[src/rtl/mem_arbiter_if.sv]
// Bus bundle between two requesters (fetch and data), the shared
// arbiter, and a single-port RAM with a combinational read path.
interface mem_arbiter_if;
    // fetch port
    logic        i_req;
    logic [31:0] i_addr;
    logic        i_ack;
    logic [31:0] i_rdata;
    logic        i_err;
    // data port
    logic        d_req;
    logic        d_we;
    logic [31:0] d_addr;
    logic [31:0] d_wdata;
    logic [3:0]  d_be;
    logic        d_ack;
    logic [31:0] d_rdata;
    logic        d_err;
    // RAM side
    logic [31:0] mem_a;
    logic [31:0] mem_wd;
    logic [3:0]  mem_be;
    logic        mem_we;
    logic [31:0] mem_rd;
    // status
    logic        busy;

    // Arbiter view
    modport slave (
        input  i_req, i_addr, d_req, d_we, d_addr, d_wdata, d_be, mem_rd,
        output i_ack, i_rdata, i_err, d_ack, d_rdata, d_err,
               mem_a, mem_wd, mem_be, mem_we, busy
    );

    // Environment view: requesters plus the RAM
    modport master (
        output i_req, i_addr, d_req, d_we, d_addr, d_wdata, d_be, mem_rd,
        input  i_ack, i_rdata, i_err, d_ack, d_rdata, d_err,
               mem_a, mem_wd, mem_be, mem_we, busy
    );
endinterface

[src/rtl/mem_arbiter.sv]
// Two-port round-robin arbiter in front of a single-port RAM.
// Each transaction is IDLE/RESP (grant) -> ACCESS (RAM cycle) -> RESP (ack).
// A waiting request on the other port is granted straight from RESP, so
// back-to-back traffic completes one transaction every two cycles.
module mem_arbiter #(
    parameter int MEM_WORDS = 1023
) (
    input  logic          clk,
    input  logic          rst_n,
    mem_arbiter_if.slave  bus
);

    typedef enum logic [1:0] {IDLE, ACCESS, RESP} state_t;
    typedef enum logic {PORT_I, PORT_D} port_t;

    state_t      state;
    port_t       owner;
    port_t       last_grant;

    logic [31:0] addr_q;
    logic [31:0] wd_q;
    logic [3:0]  be_q;
    logic        we_q;
    logic        mem_we_q;
    logic        busy_q;

    logic        i_ack_q, i_err_q, d_ack_q, d_err_q;
    logic [31:0] i_rdata_q, d_rdata_q;

    logic        take;
    logic        sel_d;
    logic [31:0] nxt_addr;
    logic [31:0] nxt_wd;
    logic [3:0]  nxt_be;
    logic        nxt_we;

    // Word address must sit in the low 4 KiB and below the populated size.
    function automatic logic in_range(input logic [31:0] a);
        return (a[31:12] == 20'd0) && ({22'd0, a[11:2]} < MEM_WORDS);
    endfunction

    // Grant decision: round-robin from IDLE, other port only from RESP.
    always_comb begin
        take  = 1'b0;
        sel_d = 1'b0;
        case (state)
            IDLE: begin
                take  = bus.i_req | bus.d_req;
                sel_d = bus.d_req & (~bus.i_req | (last_grant == PORT_I));
            end
            RESP: begin
                if (owner == PORT_I) begin
                    take  = bus.d_req;
                    sel_d = 1'b1;
                end else begin
                    take  = bus.i_req;
                    sel_d = 1'b0;
                end
            end
            default: begin
                take  = 1'b0;
                sel_d = 1'b0;
            end
        endcase
        nxt_addr = sel_d ? bus.d_addr  : bus.i_addr;
        nxt_wd   = sel_d ? bus.d_wdata : 32'd0;
        nxt_be   = sel_d ? bus.d_be    : 4'b0000;
        nxt_we   = sel_d & bus.d_we;
    end

    // Arbiter FSM with registered outputs; reset drops any transaction in flight.
    always_ff @(posedge clk or negedge rst_n) begin
        if (!rst_n) begin
            state      <= IDLE;
            owner      <= PORT_I;
            last_grant <= PORT_I;
            addr_q     <= 32'd0;
            wd_q       <= 32'd0;
            be_q       <= 4'b0000;
            we_q       <= 1'b0;
            mem_we_q   <= 1'b0;
            busy_q     <= 1'b0;
            i_ack_q    <= 1'b0;
            i_err_q    <= 1'b0;
            d_ack_q    <= 1'b0;
            d_err_q    <= 1'b0;
            i_rdata_q  <= 32'd0;
            d_rdata_q  <= 32'd0;
        end else begin
            case (state)
                IDLE, RESP: begin
                    i_ack_q <= 1'b0;
                    i_err_q <= 1'b0;
                    d_ack_q <= 1'b0;
                    d_err_q <= 1'b0;
                    if (take) begin
                        addr_q     <= nxt_addr;
                        wd_q       <= nxt_wd;
                        be_q       <= nxt_be;
                        we_q       <= nxt_we;
                        owner      <= sel_d ? PORT_D : PORT_I;
                        last_grant <= sel_d ? PORT_D : PORT_I;
                        mem_we_q   <= nxt_we & in_range(nxt_addr);
                        busy_q     <= 1'b1;
                        state      <= ACCESS;
                    end else begin
                        mem_we_q   <= 1'b0;
                        busy_q     <= 1'b0;
                        state      <= IDLE;
                    end
                end
                ACCESS: begin
                    mem_we_q <= 1'b0;
                    busy_q   <= 1'b1;
                    state    <= RESP;
                    if (owner == PORT_D) begin
                        d_ack_q   <= 1'b1;
                        d_err_q   <= ~in_range(addr_q);
                        d_rdata_q <= in_range(addr_q) ? bus.mem_rd : 32'd0;
                    end else begin
                        i_ack_q   <= 1'b1;
                        i_err_q   <= ~in_range(addr_q);
                        i_rdata_q <= in_range(addr_q) ? bus.mem_rd : 32'd0;
                    end
                end
                default: begin
                    mem_we_q <= 1'b0;
                    busy_q   <= 1'b0;
                    state    <= IDLE;
                end
            endcase
        end
    end

    assign bus.mem_a   = addr_q;
    assign bus.mem_wd  = wd_q;
    assign bus.mem_be  = be_q;
    assign bus.mem_we  = mem_we_q;
    assign bus.busy    = busy_q;
    assign bus.i_ack   = i_ack_q;
    assign bus.i_err   = i_err_q;
    assign bus.i_rdata = i_rdata_q;
    assign bus.d_ack   = d_ack_q;
    assign bus.d_err   = d_err_q;
    assign bus.d_rdata = d_rdata_q;

endmodule

[src/flat_wrapper.sv]
// flat-port wrapper written by rule: the top's interface ports become plain ports
module mem_arbiter_flat 
#(
    parameter int MEM_WORDS = 1023
)
  (clk, rst_n, bus_i_req, bus_i_addr, bus_d_req, bus_d_we, bus_d_addr, bus_d_wdata, bus_d_be, bus_mem_rd, bus_i_ack, bus_i_rdata, bus_i_err, bus_d_ack, bus_d_rdata, bus_d_err, bus_mem_a, bus_mem_wd, bus_mem_be, bus_mem_we, bus_busy);
  mem_arbiter_if bus_i ();
  input  logic clk;
  input  logic rst_n;
  input wire logic [$bits(bus_i.i_req)-1:0] bus_i_req;
  input wire logic [$bits(bus_i.i_addr)-1:0] bus_i_addr;
  input wire logic [$bits(bus_i.d_req)-1:0] bus_d_req;
  input wire logic [$bits(bus_i.d_we)-1:0] bus_d_we;
  input wire logic [$bits(bus_i.d_addr)-1:0] bus_d_addr;
  input wire logic [$bits(bus_i.d_wdata)-1:0] bus_d_wdata;
  input wire logic [$bits(bus_i.d_be)-1:0] bus_d_be;
  input wire logic [$bits(bus_i.mem_rd)-1:0] bus_mem_rd;
  output wire logic [$bits(bus_i.i_ack)-1:0] bus_i_ack;
  output wire logic [$bits(bus_i.i_rdata)-1:0] bus_i_rdata;
  output wire logic [$bits(bus_i.i_err)-1:0] bus_i_err;
  output wire logic [$bits(bus_i.d_ack)-1:0] bus_d_ack;
  output wire logic [$bits(bus_i.d_rdata)-1:0] bus_d_rdata;
  output wire logic [$bits(bus_i.d_err)-1:0] bus_d_err;
  output wire logic [$bits(bus_i.mem_a)-1:0] bus_mem_a;
  output wire logic [$bits(bus_i.mem_wd)-1:0] bus_mem_wd;
  output wire logic [$bits(bus_i.mem_be)-1:0] bus_mem_be;
  output wire logic [$bits(bus_i.mem_we)-1:0] bus_mem_we;
  output wire logic [$bits(bus_i.busy)-1:0] bus_busy;
  assign bus_i.i_req = bus_i_req;
  assign bus_i.i_addr = bus_i_addr;
  assign bus_i.d_req = bus_d_req;
  assign bus_i.d_we = bus_d_we;
  assign bus_i.d_addr = bus_d_addr;
  assign bus_i.d_wdata = bus_d_wdata;
  assign bus_i.d_be = bus_d_be;
  assign bus_i.mem_rd = bus_mem_rd;
  assign bus_i_ack = bus_i.i_ack;
  assign bus_i_rdata = bus_i.i_rdata;
  assign bus_i_err = bus_i.i_err;
  assign bus_d_ack = bus_i.d_ack;
  assign bus_d_rdata = bus_i.d_rdata;
  assign bus_d_err = bus_i.d_err;
  assign bus_mem_a = bus_i.mem_a;
  assign bus_mem_wd = bus_i.mem_wd;
  assign bus_mem_be = bus_i.mem_be;
  assign bus_mem_we = bus_i.mem_we;
  assign bus_busy = bus_i.busy;
  mem_arbiter #(.MEM_WORDS(MEM_WORDS)) u_core (.clk(clk), .rst_n(rst_n), .bus(bus_i));
endmodule
[config.mk]
export PLATFORM = asap7
export DESIGN_NAME = mem_arbiter_flat
export DESIGN_NICKNAME = d
export VERILOG_FILES = /design/src/rtl/mem_arbiter_if.sv /design/src/rtl/mem_arbiter.sv /design/src/flat_wrapper.sv
export SDC_FILE = /design/constraint.sdc
export NUM_CORES = 1
export LEC_CHECK = 0
export BUFFER_PORTS_ARGS = -buffer_cell BUFx2_ASAP7_75t_R
export CORE_MARGIN = 1
export CORE_UTILIZATION = 35
export CORNER = BC
export DETAILED_ROUTE_END_ITERATION = 6
export GPL_ROUTABILITY_DRIVEN = 0
export PLACE_DENSITY_LB_ADDON = 0.1
export SLEW_MARGIN = 20
export SYNTH_ARGS = -nofsm -noshare
export SYNTH_HDL_FRONTEND = slang
export SYNTH_SLANG_ARGS = --single-unit
export TNS_END_PERCENT = 20
[constraint.sdc]
# times in ps, capacitances in fF
create_clock -name clk -period 380 [get_ports clk]
set_clock_uncertainty 20 [all_clocks]
set_input_delay 76 -clock clk [delete_from_list [all_inputs] [get_ports clk]]
set_output_delay 76 -clock clk [all_outputs]
set_load 2 [all_outputs]
==> results.toml, run 1 <==
[placement]
pre_cts_ws_ps = 93.4
place_inst = 1225
port_buffers = 274
post-dp-hpwl_microns = 2010
placed_cell_area_sq_um = 130

[yosys]
synthXorXnorAreaFrac = 0
avgSynthCellArea_sq_um = 0.142
synth_compound_area_frac = 0.184
synth-seq-area-share = 0.521
synth_seq_cells = 141
synth_cell_types = 25
yosysWarnings = 1
synthesis.instances = 724
synth.cell_area_sq_um = 103
synth_simple_gate_area_frac = 0.189
synth_comb_area_leader = "simple AND/OR/NAND/NOR gates"
synthAdderAreaFrac = 0

[finish]
register_area_sq_um = 53.5
nFillCells = 1700
num_antenna_cells = 0
area_delta_synth_final_pct = 31.0
stdcell_area_sq_um = 134
drive_above_1_share = 0.348
final_nets = 1255
final_util = 0.463
fin_cells = 1256
multi_input_area_sq_um = 38.3

[timing]
finalCritPeriodShare = 0.759
hold_viol_final = 0
finalMaxSlewViolations = 0
layout_setup_ws_ps = 91.5
setup_tns_ps = 0
post-route-min-period_ps = 288
setup-violations-final = 0
rsz0062_at_grt = "false"
max_slew_margin = 0.423
max_freq_mhz = 3470
max_slew.worst_pin.slew_ps = 185

[floorplanning]
ioPinCount = 275
std_cell_rows = 63
start_util = 0.353
dieHeight_microns = 19.1
dieArea_sq_um = 366
core_sq_um = 290
die_x_microns = 19.1

[global_routing]
grt_max_degree = 72
track_usage = 0.0902
overflow = 0
m4_usage = 0.0427
grt_util_m3 = 0.169
grt_pass1_wl_microns = 4140
grtUsagem2 = 0.200
top_usage_layer = "M2"
grt_pass1_vias = 7677

[cts]
cts-root-buf = "BUFx4"
path_clk_slew_ps = 17
insertion_delay_ps = 62
postCtsSetupRepairBufs = 0
h-tree-depth = 4
tritoncts = "built"
clock-sinks = 141
cts_hold_buffers = 0
cts_max_path_buffers = 2
numCtsBuffers = 17
cts_resized = 0

[detailed_routing]
dr.pass1.iters = 4
via_per_inst = 6.45
totalWireLength_microns = 2730
drt_iter0_drc = 188
ant_nets = 0
dr_total_vias = 8105
remaining_drc_errors = 0
drt-wirelength-per-cell_microns = 2.18

[hold_path]
hold_class = "in2reg"

[critical_path]
required_ps = 416
crit_path_start_kind = "flop"
critPathTopFamily = "simple AND/OR/NAND/NOR gates"
crit_path_cell_trace = "AND4x1, AND5x1, AND5x2, NAND3x2, OA211x2"
cp-end-kind = "flop"
critPathMaxStageDelay_ps = 51
worst_ep_arrival_time_ps = 324
path_buf_inv = 0
path_class = "reg2reg"
crit_fanout = 34
slowest_stage = "NAND3x2"

[status]
status = "finished clean"

[power]
irDropWorstVdd_mv = 5.14
p_leak_nw = 64.1
p_per_area_nw_per_um2 = 17400

[flow_run]
max-cap-violations = 0
-- report_power, final --
group	internal [W]	total [W]	switching [W]
sequential	0.000627	0.000729	0.000102
clock	0.000275	0.000523	0.000248
combinational	0.000470	0.00109	0.000616
total	0.00137	0.00234	0.000965
-- routing by layer --
metal	vias up	wire length, microns
M7	-	0
M6	0	0
M5	0	149
M4	164	297
M3	492	1240
M2	4387	1050
M1	3062	-
-- Yosys cell counts, drive strengths merged --
cell,instances,area share
AO21,106,0.095
AND4,7,0.0070
OR3,2,0.0017
OR5,2,0.0023
DFFASRHQN,141,0.52
NAND2,69,0.059
AND2,4,0.0034
NOR2,1,0.00085
AND3,73,0.062
OA211,1,0.0011
OAI22,33,0.047
AND5,36,0.043
INV,145,0.062
OAI21,2,0.0023
TIEHI,1,0.00043
AOI21,2,0.0023
AOI211,2,0.0034
BUF,55,0.043
NAND3,1,0.0028
OR4,7,0.0070
OA21,34,0.034
-- kinds of logic (layout without fill, tap and decap cells) --
logic type             count (synthesis)  in the layout
other                                  1            141
flip-flops                           141            141
AO/OA/AOI/OAI                        180            180
buffers and inverters                200            466
AND/OR/NAND/NOR                      202            202
-- path summary, 6_finish.rpt --
| path | from | endpoint | slack [ps] | cells past startpoint |
|---|---|---|---|---|
| max | u_core.bus.mem_a[31] | u_core.bus.i_err | 92 | 5 |
| min | bus_mem_rd[6] | u_core.bus.i_rdata[6] | 7 | 3 |
| max reg2reg | u_core.bus.mem_a[31] | u_core.bus.i_err | 92 | 5 |
| min reg2reg | u_core.bus.i_rdata[21] | u_core.bus.i_rdata[21] | 19 | 1 |
| max in group asynchronous | rst_n | u_core.bus.mem_a[11] | 252 | 2 |
| min in group asynchronous | rst_n | u_core.bus.d_rdata[27] | 12 | 1 |
-- registers in the layout (all words and copies together), names as in the netlist, 2 cells and up --
| name | count |
|---|---|
| u_core.bus.mem_be | 4 |
| u_core.bus.d_rdata | 32 |
| u_core.bus.mem_wd | 32 |
| u_core.bus.mem_a | 32 |
| u_core.bus.i_rdata | 32 |
| u_core.state | 2 |
-- through the flow --
stage / total power [W] / hold slack (ps)
after detailed placement: 0.00183 / 18.9
after CTS: 0.00235 / 5.48
final: 0.00234 / 6.58
after global routing: 0.00243 / 5.79
after global placement: 0.00183 / 18.3
after floorplan: 0.00156 / 17.3
-- final cells by class --
class,instances,share of cell area
clock buffer,19,0.0261
clock inverter,12,0.00955
inverter,145,0.0472
multi-input combinational,382,0.285
sequential,141,0.398
tap,126,0.0273
tie,141,0.0459
timing repair buffer,290,0.161
-- worst register-to-register path, stage delays in order (launching register included) --
cell and delay [ps]:
DFFASRHQNx1 48, AND4x1 25, AND5x1 32, AND5x2 46
NAND3x2 53, OA211x2 62
-- cell usage in the layout (no fill, tap or decap), types with 4 or more instances in the layout --
| cell type | instances |
|---|---|
| BUFx10 | 16 |
| INVx3 | 5 |
| AO21x2 | 30 |
| DFFASRHQNx1 | 141 |
| BUFx2 | 275 |
| OA21x2 | 34 |
| AO21x1 | 76 |
| AND3x1 | 72 |
| OR4x1 | 7 |
| AND5x1 | 35 |
| OAI22x1 | 33 |
| INVx5 | 5 |
| BUFx3 | 12 |
| TIEHIx1 | 141 |
| INVx1 | 145 |
| NAND2x1 | 69 |
| AND2x2 | 4 |
| AND4x1 | 7 |
| BUFx6f | 5 |
Power figures use the tool's default switching activity.
==> inputs of run 2 (changes only) <==
Clock period 380 ps to 300 ps, I/O delays scaled along.
==> results.toml, run 2 (synthesis results as in run 1) <==
[status]
status = "finished clean"

[timing]
finalMaxSlewViolations = 0
rsz0062_at_grt = "false"
max_slew.worst_pin.slew_ps = 114
setup-violations-final = 0
hold_viol_final = 0
finalCritPeriodShare = 0.828
max_freq_mhz = 4030
post-route-min-period_ps = 248
max_slew_margin = 0.645
setup_tns_ps = 0

[finish]
num_antenna_cells = 0
stdcell_area_sq_um = 142
drive_above_1_share = 0.392
final_common_cell = "BUFx2"
area_delta_synth_final_pct = 38.0
final_nets = 1336
layout_common_cells = "BUFx2 (346), INVx1 (145), DFFASRHQNx1 (141), TIEHIx1 (141), AO21x1 (76)"

[detailed_routing]
top_layer_used = "M5"
via_per_inst = 6.37
totalWireLength_microns = 2780
wl_m3_microns = 1290
dr_wl_m4_microns = 282
dr_total_vias = 8519
ant_nets = 0
route.layer.m2.wl_microns = 1080
drt-wirelength-per-cell_microns = 2.08
remaining_drc_errors = 0
dr.pass1.iters = 4
drt_iter0_drc = 190

[placement]
port_buffers = 274
placed_cell_area_sq_um = 131
post-dp-hpwl_microns = 2030

[critical_path]
worst_ep_arrival_time_ps = 276
cp-end-kind = "flop"
path_class = "reg2reg"
required_ps = 328
crit_fanout = 32
crit_path_start_kind = "flop"
r2r_cells = 5

[power]
p_comb_frac = 0.466
pwr-share-seq = 0.303
p_leak_nw = 69.1
netSwitchingFraction = 0.411
p_per_area_nw_per_um2 = 21500
power_frac_clock = 0.231
irDropWorstVdd_mv = 5.83
switching_power_w = 0.00125
p_int_w = 0.00179

[cts]
cts_max_path_buffers = 2
h-tree-depth = 4
tritoncts = "built"
clock-sinks = 141
cts-root-buf = "BUFx4"
cts_resized = 0
insertion_delay_ps = 62
numCtsBuffers = 17
path_clk_slew_ps = 13

[floorplanning]
std_cell_rows = 63
core_sq_um = 290
dieHeight_microns = 19.1
ioPinCount = 275
dieArea_sq_um = 366
start_util = 0.353
die_x_microns = 19.1

[flow_run]
max-cap-violations = 0

[global_routing]
track_usage = 0.0918
grt_max_degree = 43
grt_pass1_vias = 8194
grt_pass1_wl_microns = 4250
overflow = 0

[hold_path]
holdPathStages = 4
hold_class = "in2reg"
## run 2: cell count changes in the layout (fill, tap and decap cells not counted)
cell / delta
BUFx2: +71
CKINVDCx5p33: +2
BUFx8: +2
BUFx6f: +6
INVx3: -3
BUFx3: +2
INVx4: +2
## run 2: final timing paths
path                                        start  slack, ps                      to
hold / removal                     bus_i_addr[21]          3       u_core.bus.mem_we
max in group asynchronous                   rst_n        190  u_core.bus.i_rdata[23]
setup / recovery             u_core.bus.mem_a[13]         52  u_core.bus.d_rdata[26]
setup reg to reg             u_core.bus.mem_a[13]         52  u_core.bus.d_rdata[26]
hold reg to reg            u_core.bus.i_rdata[24]         18  u_core.bus.i_rdata[24]
min in group asynchronous                   rst_n         12  u_core.bus.i_rdata[17]
## run 2: critical path: stages (launching register included)
cell         delay [ps]
DFFASRHQNx1          49
AND4x1               25
AND5x1               40
BUFx3                30
AND5x1               37
AO21x2               13
## run 2: layout make-up
type	count	area (sq um)
Clock buffer	19	3.72
Tie cell	141	6.17
Sequential cell	141	53.5
Fill cell	1654	149
Tap cell	126	3.67
Multi-Input combinational cell	382	38.3
Clock inverter	13	1.88
Inverter	145	6.34
Timing Repair Buffer	371	28.1
## run 2: what timing repair did
item | CTS | global route
hold endpoints to repair | 97 | 0
setup buffers | 0 | 0
hold buffers | 73 | 0
## run 2: power by group through the flow
| stage | clock network [W] | logic, W | registers (W) |
|---|---|---|---|
| global placement | 0 | 0.00140 | 0.000937 |
| global route | 0.000734 | 0.00149 | 0.000934 |
| finish | 0.000704 | 0.00142 | 0.000922 |
| CTS | 0.000716 | 0.00143 | 0.000924 |
| floorplan | 0 | 0.00106 | 0.000911 |
| detailed placement | 0 | 0.00140 | 0.000936 |
## run 2: metal layers
metal | vias to the layer above | GRT usage
M7 | - | 0
M5 | 0 | 0.0315
M6 | 0 | 0
M4 | 161 | 0.0385
M3 | 541 | 0.177
M2 | 4593 | 0.205
M1 | 3224 | -
## run 2: metrics by stage
stage | setup slack, ps | instances | util | hold WS (ps) | power, W
finish | 51.7 | 1338 | 0.488 | 2.60 | 0.00304
global route | 45.6 | 1338 | 0.488 | 1.91 | 0.00316
CTS | 53.7 | 1338 | 0.488 | 0.726 | 0.00307
detailed placement | 54.6 | 1233 | 0.450 | 18.6 | 0.00234
global placement | 53.5 | 1233 | 0.450 | 18.4 | 0.00234
floorplan | 69.6 | 864 | - | 17.3 | 0.00197
==> inputs of run 3 (changes only) <==
Clock period 300 ps to 260 ps, I/O delays scaled along.
==> results.toml, run 3 (synthesis results as in run 1) <==
[critical_path]
slowest_stage = "DFFASRHQNx1"
rrSetupSlack_ps = 12
crit_path_start_kind = "flop"
cp-end-kind = "flop"
timing.rr.start = "u_core.bus.mem_a[31]"
worst_ep_arrival_time_ps = 274
crit_fanout = 17
crit_path_cell_trace = "AND4x1, AND5x1, AND5x2, BUFx3, AND5x1, AO21x2"
cp_common_cell = "AND5x1"
reg2reg_to = "u_core.bus.d_rdata[24]"
path_class = "reg2reg"
critPathLaunch = "u_core.bus.mem_a[31]"
critPathMaxStageDelay_ps = 48
crit_end = "u_core.bus.d_rdata[24]"
r2r_cells = 6
required_ps = 286

[cts]
h-tree-depth = 4
numCtsBuffers = 17
cts_resized = 0
clock-sinks = 141
postCtsSetupRepairBufs = 0
tritoncts = "built"
cts_max_path_buffers = 2
path_clk_slew_ps = 11
cts-root-buf = "BUFx4"
insertion_delay_ps = 64

[detailed_routing]
ant_nets = 0
drt-wirelength-per-cell_microns = 2.02
dr.pass1.iters = 6
drt_iter0_drc = 135
via_per_inst = 6.30
dr_wl_m4_microns = 301
remaining_drc_errors = 0
route.layer.m2.wl_microns = 1110
dr_total_vias = 9029
wl_m3_microns = 1350
totalWireLength_microns = 2890

[flow_run]
max-cap-violations = 0

[floorplanning]
start_util = 0.353
dieArea_sq_um = 366
std_cell_rows = 63
dieHeight_microns = 19.1
core_sq_um = 290
die_x_microns = 19.1
ioPinCount = 275

[power]
p_per_area_nw_per_um2 = 23800
irDropWorstVdd_mv = 6.61
p_leak_nw = 73.5
power.total_w = 0.00352

[timing]
hold_viol_final = 0
max_slew.worst_pin.slew_ps = 90.4
timing.hold.ws_ps = 1.43
rsz0062_at_grt = "false"
finalCritPeriodShare = 0.954
setup-violations-final = 0
max_freq_mhz = 4030
setup_tns_ps = 0
post-route-min-period_ps = 248
finalMaxSlewViolations = 0
max_slew_margin = 0.718

[global_routing]
grt_pass1_wl_microns = 4440
grt_max_degree = 39
grt_pass1_vias = 8655
overflow = 0
track_usage = 0.0953

[finish]
final_nets = 1431
drive_above_1_share = 0.436
num_antenna_cells = 0
area_delta_synth_final_pct = 44.1
nFillCells = 1669
layout_common_cells = "BUFx2 (433), INVx1 (145), DFFASRHQNx1 (141), TIEHIx1 (141), AO21x1 (76)"
final_common_cell = "BUFx2"

[placement]
port_buffers = 274
post-dp-hpwl_microns = 2070

[hold_path]
hold_class = "in2reg"

[status]
status = "finished clean"
run 3: cell count changes in the layout (fill, tap and decap cells not counted), sizes merged:
cell	change
INV	+2
BUF	+96
CKINVDC	-3
run 3: worst min path at each step:
stage	start	endpoint	slack (ps)	depth (start not counted)
global placement	u_core.bus.i_rdata[1]	u_core.bus.i_rdata[1]	18	1
CTS	bus_i_addr[27]	u_core.bus.mem_a[27]	0.003	3
floorplan	rst_n	u_core.bus.busy	15	0
global route	bus_d_wdata[5]	u_core.bus.mem_wd[5]	0.02	4
detailed placement	u_core.bus.i_rdata[4]	u_core.bus.i_rdata[4]	19	1
finish	bus_i_addr[30]	u_core.bus.mem_a[30]	1	3
run 3: cell type report:
type                       count  area [sq um]  area share
clock buffer                  20          3.59      0.0243
clock inverter                12          1.05     0.00710
inverter                     145          6.34      0.0429
multi-input combinational    382          38.3       0.259
sequential                   141          53.5       0.362
tap                          126          3.67      0.0249
tie                          141          6.17      0.0417
timing repair buffer         466          35.3       0.238
run 3: per-layer routing:
metal	part of all wire	global-route usage
M7	0	0
M6	0	0
M5	0.045	0.0298
M4	0.10	0.0402
M3	0.47	0.187
M2	0.38	0.212
run 3: critical path, delay by kind of cell, from the launching register on:
kind	cells	cell delay (ps)
buffers and inverters	1	26
AO/OA/AOI/OAI	1	13
AND/OR/NAND/NOR	4	123
flip-flops	1	48
run 3: report_power, final:
| part | total [W] | internal, W | switching (W) |
|---|---|---|---|
| sequential | 0.00106 | 0.000916 | 0.000142 |
| clock | 0.000763 | 0.000406 | 0.000357 |
| combinational | 0.00170 | 0.000759 | 0.000936 |
| total | 0.00352 | 0.00208 | 0.00143 |
run 3: repair_timing:
action                                 4_1_cts  5_1_grt
hold buffers                               150        7
setup endpoints to repair                    0        0
endpoints found under the hold margin      160        7
run 3: per-stage QoR:
step | utilization | setup slack (ps) | cell area (sq um) | cells
3_5_place_dp | 0.454 | 16.4 | 132 | 1244
3_3_place_gp | 0.454 | 18.6 | 132 | 1244
4_1_cts | 0.508 | 13.9 | 147 | 1426
2_1_floorplan | - | 29.6 | 109 | 864
6_report | 0.509 | 11.8 | 148 | 1433
5_1_grt | 0.509 | 5.91 | 148 | 1433
